File: src/rtl/cruise_pkg.sv
// Shared types for the cruise speed regulator: FSM states and comparator relation encoding.
package cruise_pkg;

  typedef enum logic [2:0] {
    OFF,
    HOLD,
    ACCEL,
    DECEL,
    FAULT
  } state_t;

  typedef enum logic [1:0] {
    REL_EQ,
    REL_G,
    REL_L
  } rel_t;

  function automatic logic onehot3(input logic [2:0] v);
    return (v == 3'b100) || (v == 3'b010) || (v == 3'b001);
  endfunction

endpackage

File: src/rtl/relation_persist.sv
// Decodes the comparator G/Eq/L flags and debounces the relation with a
// saturating persistence counter; confirmed reflects the sample being accepted now.
module relation_persist
  import cruise_pkg::*;
#(
  parameter int unsigned PERSIST = 4
) (
  input  logic clk,
  input  logic rst_n,
  input  logic clr,
  input  logic valid,
  input  logic G,
  input  logic Eq,
  input  logic L,
  output rel_t rel,
  output logic confirmed,
  output logic bad_onehot
);

  localparam int unsigned CW = $clog2(PERSIST + 1);
  localparam logic [CW-1:0] CNT_MAX = CW'(PERSIST);

  rel_t          prev_rel;
  logic [CW-1:0] cnt;
  logic [CW-1:0] cnt_n;

  always_comb begin
    // Priority decode G > L > Eq; all-zero falls through to Eq.
    rel        = G ? REL_G : (L ? REL_L : REL_EQ);
    bad_onehot = valid && !onehot3({G, Eq, L});
    cnt_n      = cnt;
    if (valid) begin
      if (rel == prev_rel) cnt_n = (cnt == CNT_MAX) ? cnt : cnt + 1'b1;
      else                 cnt_n = CW'(1);
    end
    confirmed = valid && (cnt_n == CNT_MAX);
  end

  always_ff @(posedge clk or negedge rst_n) begin
    if (!rst_n) begin
      prev_rel <= REL_EQ;
      cnt      <= '0;
    end else if (clr) begin
      prev_rel <= REL_EQ;
      cnt      <= '0;
    end else if (valid) begin
      prev_rel <= rel;
      cnt      <= cnt_n;
    end
  end

endmodule

File: src/rtl/cruise_speed_regulator.sv
// Cruise throttle regulator: debounced speed relation drives an OFF/HOLD/ACCEL/DECEL FSM.
// Define CMP_ONEHOT_CHECK_EN to trap non-one-hot comparator samples into a sticky FAULT state.
module cruise_speed_regulator
  import cruise_pkg::*;
#(
  parameter int unsigned THR_W   = 8,
  parameter int unsigned STEP    = 1,
  parameter int unsigned THR_MAX = 255,
  parameter int unsigned PERSIST = 4
) (
  input  logic             clk,
  input  logic             rst_n,
  input  logic             enable,
  input  logic             brake,
  input  logic             cmp_valid,
  input  logic             G,
  input  logic             Eq,
  input  logic             L,
  input  logic [THR_W-1:0] throttle_init,
  output logic [THR_W-1:0] throttle,
  output logic             accel,
  output logic             decel,
  output logic             fault
);

  localparam logic [THR_W:0]   STEP_X = (THR_W + 1)'(STEP);
  localparam logic [THR_W:0]   MAX_X  = (THR_W + 1)'(THR_MAX);
  localparam logic [THR_W-1:0] STEP_T = THR_W'(STEP);
  localparam logic [THR_W-1:0] MAX_T  = THR_W'(THR_MAX);

  state_t           state, state_n;
  logic [THR_W-1:0] thr_n, thr_up, thr_dn, thr_init_clip;
  logic [THR_W:0]   thr_sum;
  logic             kill;
  rel_t             rel;
  logic             confirmed, bad_onehot, bad_go;

  assign kill = brake | ~enable;

  relation_persist #(.PERSIST(PERSIST)) u_persist (
    .clk       (clk),
    .rst_n     (rst_n),
    .clr       (kill),
    .valid     (cmp_valid),
    .G         (G),
    .Eq        (Eq),
    .L         (L),
    .rel       (rel),
    .confirmed (confirmed),
    .bad_onehot(bad_onehot)
  );

`ifdef CMP_ONEHOT_CHECK_EN
  assign bad_go = bad_onehot;
`else
  logic cmp_unused;
  assign cmp_unused = bad_onehot;
  assign bad_go     = 1'b0;
`endif

  always_comb begin
    thr_sum       = {1'b0, throttle} + STEP_X;
    thr_up        = (thr_sum > MAX_X) ? MAX_T : thr_sum[THR_W-1:0];
    thr_dn        = ({1'b0, throttle} < STEP_X) ? '0 : throttle - STEP_T;
    thr_init_clip = ({1'b0, throttle_init} > MAX_X) ? MAX_T : throttle_init;
  end

  always_comb begin
    state_n = state;
    thr_n   = throttle;
    if (kill) begin
      state_n = OFF;
      thr_n   = '0;
    end else begin
      unique case (state)
        OFF: begin
          state_n = HOLD;
          thr_n   = thr_init_clip;
        end
        HOLD: begin
          if (bad_go) begin
            state_n = FAULT;
            thr_n   = '0;
          end else if (confirmed && rel == REL_L) state_n = ACCEL;
          else if (confirmed && rel == REL_G)     state_n = DECEL;
        end
        ACCEL: begin
          if (bad_go) begin
            state_n = FAULT;
            thr_n   = '0;
          end else if (cmp_valid) begin
            if (rel == REL_L) thr_n = thr_up;
            else              state_n = HOLD;
          end
        end
        DECEL: begin
          if (bad_go) begin
            state_n = FAULT;
            thr_n   = '0;
          end else if (cmp_valid) begin
            if (rel == REL_G) thr_n = thr_dn;
            else              state_n = HOLD;
          end
        end
        FAULT: thr_n = '0;
        default: begin
          state_n = OFF;
          thr_n   = '0;
        end
      endcase
    end
  end

  always_ff @(posedge clk or negedge rst_n) begin
    if (!rst_n) begin
      state    <= OFF;
      throttle <= '0;
      accel    <= 1'b0;
      decel    <= 1'b0;
    end else begin
      state    <= state_n;
      throttle <= thr_n;
      accel    <= (state_n == ACCEL);
      decel    <= (state_n == DECEL);
    end
  end

`ifdef CMP_ONEHOT_CHECK_EN
  always_ff @(posedge clk or negedge rst_n) begin
    if (!rst_n) fault <= 1'b0;
    else        fault <= (state_n == FAULT);
  end
`else
  assign fault = 1'b0;
`endif

endmodule

File: config.mk
export PLATFORM = asap7
export DESIGN_NAME = cruise_speed_regulator
export DESIGN_NICKNAME = d
export VERILOG_FILES = /design/src/rtl/cruise_pkg.sv /design/src/rtl/relation_persist.sv /design/src/rtl/cruise_speed_regulator.sv
export SDC_FILE = /design/constraint.sdc
export NUM_CORES = 1
export LEC_CHECK = 0
export BUFFER_PORTS_ARGS = -buffer_cell BUFx2_ASAP7_75t_R
export CAP_MARGIN = 30
export CORE_ASPECT_RATIO = 0.75
export CORE_MARGIN = 1.2
export CORE_UTILIZATION = 60
export CORNER = TC
export DETAILED_ROUTE_END_ITERATION = 16
export GPL_TIMING_DRIVEN = 0
export HOLD_SLACK_MARGIN = 2.0
export PLACE_DENSITY_LB_ADDON = 0.1
export SKIP_LAST_GASP = 1
export SYNTH_ARGS = -nofsm -noshare
export SYNTH_HDL_FRONTEND = slang
export SYNTH_SLANG_ARGS = --single-unit
File: constraint.sdc
# times in ps, capacitances in fF
create_clock -name clk -period 550 [get_ports clk]
set_input_delay 110 -clock clk [delete_from_list [all_inputs] [get_ports clk]]
set_output_delay 110 -clock clk [all_outputs]
set_load 2 [all_outputs]
==> flow_metrics.tcl, run 1 <==
set metrics [dict create \
    status "completed" \
    final_layout_size_suffix_gt1_share_pct 34.8 \
    path_clk_slew_ps 31 \
    avgSynthCellArea_um2 0.126 \
    multiInputGateArea_um2 13.4 \
    tritoncts_num_sinks 18 \
    die_x_um 9.44 \
    grt_util_all_layers_pct 8.18 \
    yosys.area.top_type_share_pct 30.6 \
    cts.path.max_buffers 2 \
    hold_violations 0 \
    post-route-drc-count 0 \
    routed_wire_length_per_instance_um 1.80 \
    relSlewSlack_pct 74.0 \
    timing.critical_path.arrival_ps 353 \
    yosys.area.top_type "DFFASRHQNx1_ASAP7_75t_R" \
    power_density_mw_per_mm2 2510 \
    timing.final.ws_setup_ps 226 \
    max_freq_mhz 3080 \
    place.detailed.hpwl_um 364 \
    period_minus_slack_ps 324 \
    worstMarginPinSlew_ps 83.1 \
    criticalPathCategory "reg2reg" \
    fill_cell_instance_count_of_the_final_layout 192 \
    yosysWarningCount 1 \
    grt_start_max_net_pins 19 \
    register_area_um2 6.82 \
    core-area_um2 35.7 \
    post_drt_via_cell_ratio 6.98 \
    ys_ff_latch 18 \
    synth.distinct_cells 33 \
    initial_core_util_pct 62.5 \
    die_area_um2 72.5 \
    postCtsHoldBufs 0 \
    totalPowerFinal_mw 0.0655 \
    dp_worst_setup_slack_ps 212 \
    final_nets 239 \
    drv.max_cap_violation_count 0 \
    worstSetupEndpointType "flop" \
    ir_worst_vdd_uv 857 \
    mapped_cells 177 \
    layout-area-overhead-vs-synth_pct 17.1 \
    timing.critical_path.fanout_max 7 \
    cts_htree_levels 1 \
    post-cts-setup-buffer-count 0 \
    detailroute.via_count 1809 \
    most_common_cell_after_layout_fill_and_taps_aside "BUFx2_ASAP7_75t_R" \
    count_of_buffers_inserted_at_the_top_level_ports 24 \
    most-common-layout-cells "37 x BUFx2_ASAP7_75t_R, 23 x INVx1_ASAP7_75t_R, 18 x DFFASRHQNx1_ASAP7_75t_R, 18 x TIEHIx1_ASAP7_75t_R, 15 x NAND2x1_ASAP7_75t_R" \
    cts-buffers-inserted 3 \
    gpl.final_weighted_congestion 0.526 \
    hold_class "in2async" \
    finalSetupTns_ps 0 \
    tritoncts_clock_tree "done" \
    clock_skew_ps 3.61 \
    synth_top_cells_by_area "DFFASRHQNx1_ASAP7_75t_R 31%, NAND2x1_ASAP7_75t_R 5.9%, AND3x1_ASAP7_75t_R 5.1%" \
    die_h_um 7.68 \
    setup_repair_after_global_routing_missed_its_margin "false" \
    cp-start-kind "flop" \
    std_cell_rows 19 \
    number_of_setup_violations_in_the_final_report 0 \
    grt_overflow_total 0 \
    drt_iter0_markers 39 \
    syn_area_um2 22.3 \
    firstDrtPassIters 4 \
    routed_wl_um 466 \
    insertion_delay_ps 45 \
    seq_area_frac_synth_pct 30.6 \
    leakagePower_nw 19.6 \
    ant_nets 0 \
    finalCritPeriodShare_pct 59.0 \
    cts.repair.resized 0 \
    global_route_wire_length_before_repair_um 769 \
    vias_in_the_first_global_route 1729 \
    critPathRequiredTime_ps 578 \
    io_pins 27 \
    report.final.slew_viol_count 0 \
    antenna_cells 0 \
    clockRootBuffer "BUFx2_ASAP7_75t_R" \
]
layer usage:
metal	vias up	wire length [um]	track usage [%]	part of all wire, %
M1	691	-	-	-
M2	971	170	18.1	36
M3	126	229	16.8	49
M4	21	47	2.61	10
M5	0	18	2.21	3.9
M6	0	0	0	0
M7	-	0	0	0
flip-flops by register name, indices dropped and copies added, names as in the netlist:
signal              count
u_persist.prev_rel      2
u_persist.cnt           3
throttle                8
decel                   1
accel                   1
state                   3
worst paths after layout:
kind                                          from                 endpoint  slack (ps)  cells past startpoint
hold / removal                               rst_n          decel$_DFF_PN0_          66                      1
hold reg to reg            throttle[4]$_DFFE_PN0P_  throttle[4]$_DFFE_PN0P_          72                      2
setup / recovery           throttle[4]$_DFFE_PN0P_  throttle[0]$_DFFE_PN0P_         226                      6
max in group asynchronous                    rst_n  throttle[2]$_DFFE_PN0P_         457                      1
setup reg to reg           throttle[4]$_DFFE_PN0P_  throttle[0]$_DFFE_PN0P_         226                      6
min in group clk           throttle[4]$_DFFE_PN0P_  throttle[4]$_DFFE_PN0P_          72                      2
Yosys cell counts:
library cell and n:
XNOR2x2_ASAP7_75t_R 7, NOR2x1_ASAP7_75t_R 8, AOI21x1_ASAP7_75t_R 1, AO32x1_ASAP7_75t_R 1, BUFx2_ASAP7_75t_R 10, OR4x1_ASAP7_75t_R 2, BUFx3_ASAP7_75t_R 1, AO22x1_ASAP7_75t_R 1
OR2x2_ASAP7_75t_R 1, AND2x2_ASAP7_75t_R 8, INVx1_ASAP7_75t_R 23, NAND2x1_ASAP7_75t_R 15, OAI22x1_ASAP7_75t_R 4, AND5x1_ASAP7_75t_R 2, TIELOx1_ASAP7_75t_R 1, OA211x2_ASAP7_75t_R 8
AND3x1_ASAP7_75t_R 13, AOI221x1_ASAP7_75t_R 1, OA21x2_ASAP7_75t_R 10, AO31x2_ASAP7_75t_R 2, TIEHIx1_ASAP7_75t_R 1, AOI211x1_ASAP7_75t_R 2, OAI21x1_ASAP7_75t_R 5, NOR3x1_ASAP7_75t_R 1
OR3x1_ASAP7_75t_R 7, AO21x1_ASAP7_75t_R 7, OA31x2_ASAP7_75t_R 2, AO221x1_ASAP7_75t_R 1, BUFx6f_ASAP7_75t_R 1, DFFASRHQNx1_ASAP7_75t_R 18, OR5x1_ASAP7_75t_R 1, AOI22x1_ASAP7_75t_R 3
AND4x1_ASAP7_75t_R 9
logic make-up (layout without fill, tap and decap cells):
kind of cell / count (synthesis) / in the layout / share of synthesized area, %
other: 2 / 19 / 0.392
DFF: 18 / 18 / 30.6
buffers and inverters: 35 / 62 / 8.82
AOI/OAI and AO/OA: 48 / 48 / 27.5
and+or+nand+nor: 67 / 67 / 27.7
xor gates and xnor gates: 7 / 7 / 5.03
power breakdown:
group | switching, mW | internal (mW)
combinational | 0.0132 | 0.0101
clock | 0.0117 | 0.00571
sequential | 0.000947 | 0.0238
area by class of cell:
cell class	count	area share, %
Sequential cell	18	26.1
Buffer	12	3.68
Tap cell	38	4.24
Multi-Input combinational cell	122	51.4
Clock buffer	3	0.837
Timing Repair Buffer	24	6.69
Inverter	23	3.85
Tie cell	19	3.18
through the flow:
step,hold WS [ps],instances,area [um^2],utilization [%]
after floorplan,69.3,194,23.1,-
after global placement,71.6,256,25.9,72.5
after detailed placement,72.8,256,25.9,72.5
after CTS,69.1,259,26.1,73.2
after global routing,65.4,259,26.1,73.2
final,65.8,259,26.1,73.2
worst max-delay path, cell delays in order, from the launching register on:
cell and delay [ps]:
DFFASRHQNx1_ASAP7_75t_R 65, BUFx6f_ASAP7_75t_R 25, OR5x1_ASAP7_75t_R 62, OR3x1_ASAP7_75t_R 43
OR3x1_ASAP7_75t_R 45, OA211x2_ASAP7_75t_R 47, OAI22x1_ASAP7_75t_R 17
No activity file was read; power rests on OpenSTA's default activity.
==> run 2, diff against run 1 <==
--- a/config.mk
+++ b/config.mk
@@ -9,7 +9,7 @@
 export CAP_MARGIN = 30
 export CORE_ASPECT_RATIO = 0.75
 export CORE_MARGIN = 1.2
-export CORE_UTILIZATION = 60
+export CORE_UTILIZATION = 52
 export CORNER = TC
 export DETAILED_ROUTE_END_ITERATION = 16
 export GPL_TIMING_DRIVEN = 0
==> constraint.sdc (replaced) <==
# times in ps, capacitances in fF
create_clock -name clk -period 265 [get_ports clk]
set_input_delay 53 -clock clk [delete_from_list [all_inputs] [get_ports clk]]
set_output_delay 53 -clock clk [all_outputs]
set_load 2 [all_outputs]
==> run 2 against run 1 <==
  * The flow now finishes with violations (setup timing)
  * Die area rose by 11%
  * Flip-flop and latch count did not move
  * Register-to-register slack got worse by 260 ps
  * Highest routed layer unchanged
==> flow_metrics.tcl, run 2 (synthesis results as in run 1) <==
set metrics [dict create \
    status "complete, but fails checks" \
    violations "setup timing" \
    totalPowerFinal_mw 0.153 \
    largest_reg_flops 8 \
    most-common-layout-cells "37 x BUFx2_ASAP7_75t_R, 21 x INVx1_ASAP7_75t_R, 18 x DFFASRHQNx1_ASAP7_75t_R, 18 x TIEHIx1_ASAP7_75t_R, 15 x NAND2x1_ASAP7_75t_R" \
    io_pins 27 \
    postCtsHoldBufs 0 \
    max_freq_mhz 3320 \
    hold_class "in2async" \
    leakagePower_nw 22.2 \
    power_density_mw_per_mm2 5560 \
    critical_path.most_common_cell "OR3x1_ASAP7_75t_R" \
    dp_worst_setup_slack_ps -53.0 \
    path_clk_slew_ps 33 \
    finalCritPeriodShare_pct 113 \
    tritoncts_clock_tree "done" \
    grt_overflow_total 0 \
    post-route-drc-count 0 \
    cp-start-kind "flop" \
    ant_nets 0 \
    clock_skew_ps 4.31 \
    initial_core_util_pct 55.1 \
    register_area_um2 6.82 \
    report.final.slew_viol_count 0 \
    die_x_um 9.97 \
    max_flop_register "throttle" \
    reg.largest.list "throttle (8), state (3), u_persist.cnt (3)" \
    setup_repair_after_global_routing_missed_its_margin "true" \
    worstSetupEndpointType "flop" \
    postLayoutCoreUtil_pct 67.8 \
    post-route-cell-area_um2 27.5 \
    fill_cell_instance_count_of_the_final_layout 233 \
    clockRootBuffer "BUFx2_ASAP7_75t_R" \
    final_nets 250 \
    placed_cells 258 \
    cts_htree_levels 1 \
    post_drt_via_cell_ratio 6.75 \
    post_dp_cell_area_um2 26.0 \
    r2r_start "throttle[1]$_DFFE_PN0P_" \
    crit_slowest_cell "DFFASRHQNx1_ASAP7_75t_R" \
    die_h_um 8.07 \
    count_of_buffers_inserted_at_the_top_level_ports 24 \
    grt_start_max_net_pins 19 \
    drv.max_cap_violation_count 0 \
    period_minus_slack_ps 301 \
    timing.critical_path.fanout_max 6 \
    grt_util_all_layers_pct 7.46 \
    std_cell_rows 20 \
    core-area_um2 40.5 \
    relSlewSlack_pct 74.4 \
    final_layout_size_suffix_gt1_share_pct 40.3 \
    number_of_setup_violations_in_the_final_report 8 \
    routed_wire_length_per_instance_um 1.78 \
    global_route_wire_length_before_repair_um 796 \
    ir_worst_vdd_uv 2400 \
    routed_wl_um 486 \
    criticalPathCategory "reg2reg" \
    insertion_delay_ps 46 \
    worst_setup_path_startpoint "throttle[1]$_DFFE_PN0P_" \
    antenna_cells 0 \
    multiInputGateArea_um2 13.5 \
    gpl.final_weighted_congestion 0.587 \
    worstMarginPinSlew_ps 81.9 \
    most_common_cell_after_layout_fill_and_taps_aside "BUFx2_ASAP7_75t_R" \
    drt_iter0_markers 60 \
    tritoncts_num_sinks 18 \
    cts.path.max_buffers 2 \
    critPathRequiredTime_ps 294 \
    cts-buffers-inserted 3 \
    detailroute.via_count 1843 \
    hold_violations 0 \
    critPathMaxStageDelay_ps 65 \
    vias_in_the_first_global_route 1725 \
    layout-area-overhead-vs-synth_pct 23.1 \
    firstDrtPassIters 3 \
    place.detailed.hpwl_um 364 \
    timing.critical_path.arrival_ps 330 \
    path_cells "BUFx6f > OR5x1 > OR3x1 > OR3x1 > OA211x2 > OAI22x1" \
    die_area_um2 80.5 \
    layoutNonFillerInstCount 273 \
    timing.final.ws_setup_ps -35.8 \
]
==> run 2: routing by layer <==
layer | share of wire [%] | vias up | wire, um | track usage, %
M2 | 39 | 995 | 189 | 18.3
M4 | 10 | 18 | 50 | 2.53
M5 | 2.7 | 0 | 13 | 1.40
M1 | - | 714 | - | -
M6 | 0 | 0 | 0 | 0
M3 | 48 | 116 | 232 | 14.2
M7 | 0 | - | 0 | 0
==> run 2: cell type report <==
cell class                 instances  share of cell area (%)
sequential                        18                    24.8
tie                               19                    3.03
timing repair buffer              35                    9.87
clock buffer                       4                    1.43
multi-input combinational        122                    49.1
tap                               40                    4.25
buffer                            12                    3.72
inverter                          23                    3.77
==> run 2: per-stage QoR <==
step / TNS, ps / hold WS, ps
2_1_floorplan: -124 / 31.8
3_3_place_gp: -231 / 65.6
3_5_place_dp: -248 / 66.4
4_1_cts: -132 / 9.91
5_1_grt: -222 / 9.38
6_report: -175 / 9.47
==> run 2: timing repair <==
action / CTS / global route
endpoints found under the setup margin: 8 / 9
pin swaps: 6 / 4
setup buffers: 8 / 3
resized for setup: 4 / 2
==> run 2: path summary, 6_finish.rpt <==
kind	to	slack, ps	cells past startpoint
min	throttle[6]$_DFFE_PN0P_	9	1
min in group clk	u_persist.cnt[0]$_DFFE_PN0P_	43	3
min reg2reg	u_persist.cnt[0]$_DFFE_PN0P_	73	1
max	throttle[0]$_DFFE_PN0P_	-36	6
max in group asynchronous	u_persist.prev_rel[0]$_DFFE_PN0P_	230	1
max reg2reg	throttle[0]$_DFFE_PN0P_	-36	6
==> run 2: critical path, delay by kind of cell (launching register included) <==
kind / cells / cell delay [ps]
buf+inv: 1 / 24
simple gates: 3 / 132
compound gates: 2 / 62
flops: 1 / 65
==> run 2: where the power goes <==
| part | total (mW) | internal, mW | switching, mW | leakage (nW) |
|---|---|---|---|---|
| clock | 0.0497 | 0.0243 | 0.0254 | 0.443 |
| combinational | 0.0519 | 0.0235 | 0.0283 | 19.1 |
| sequential | 0.0511 | 0.0493 | 0.00185 | 2.63 |
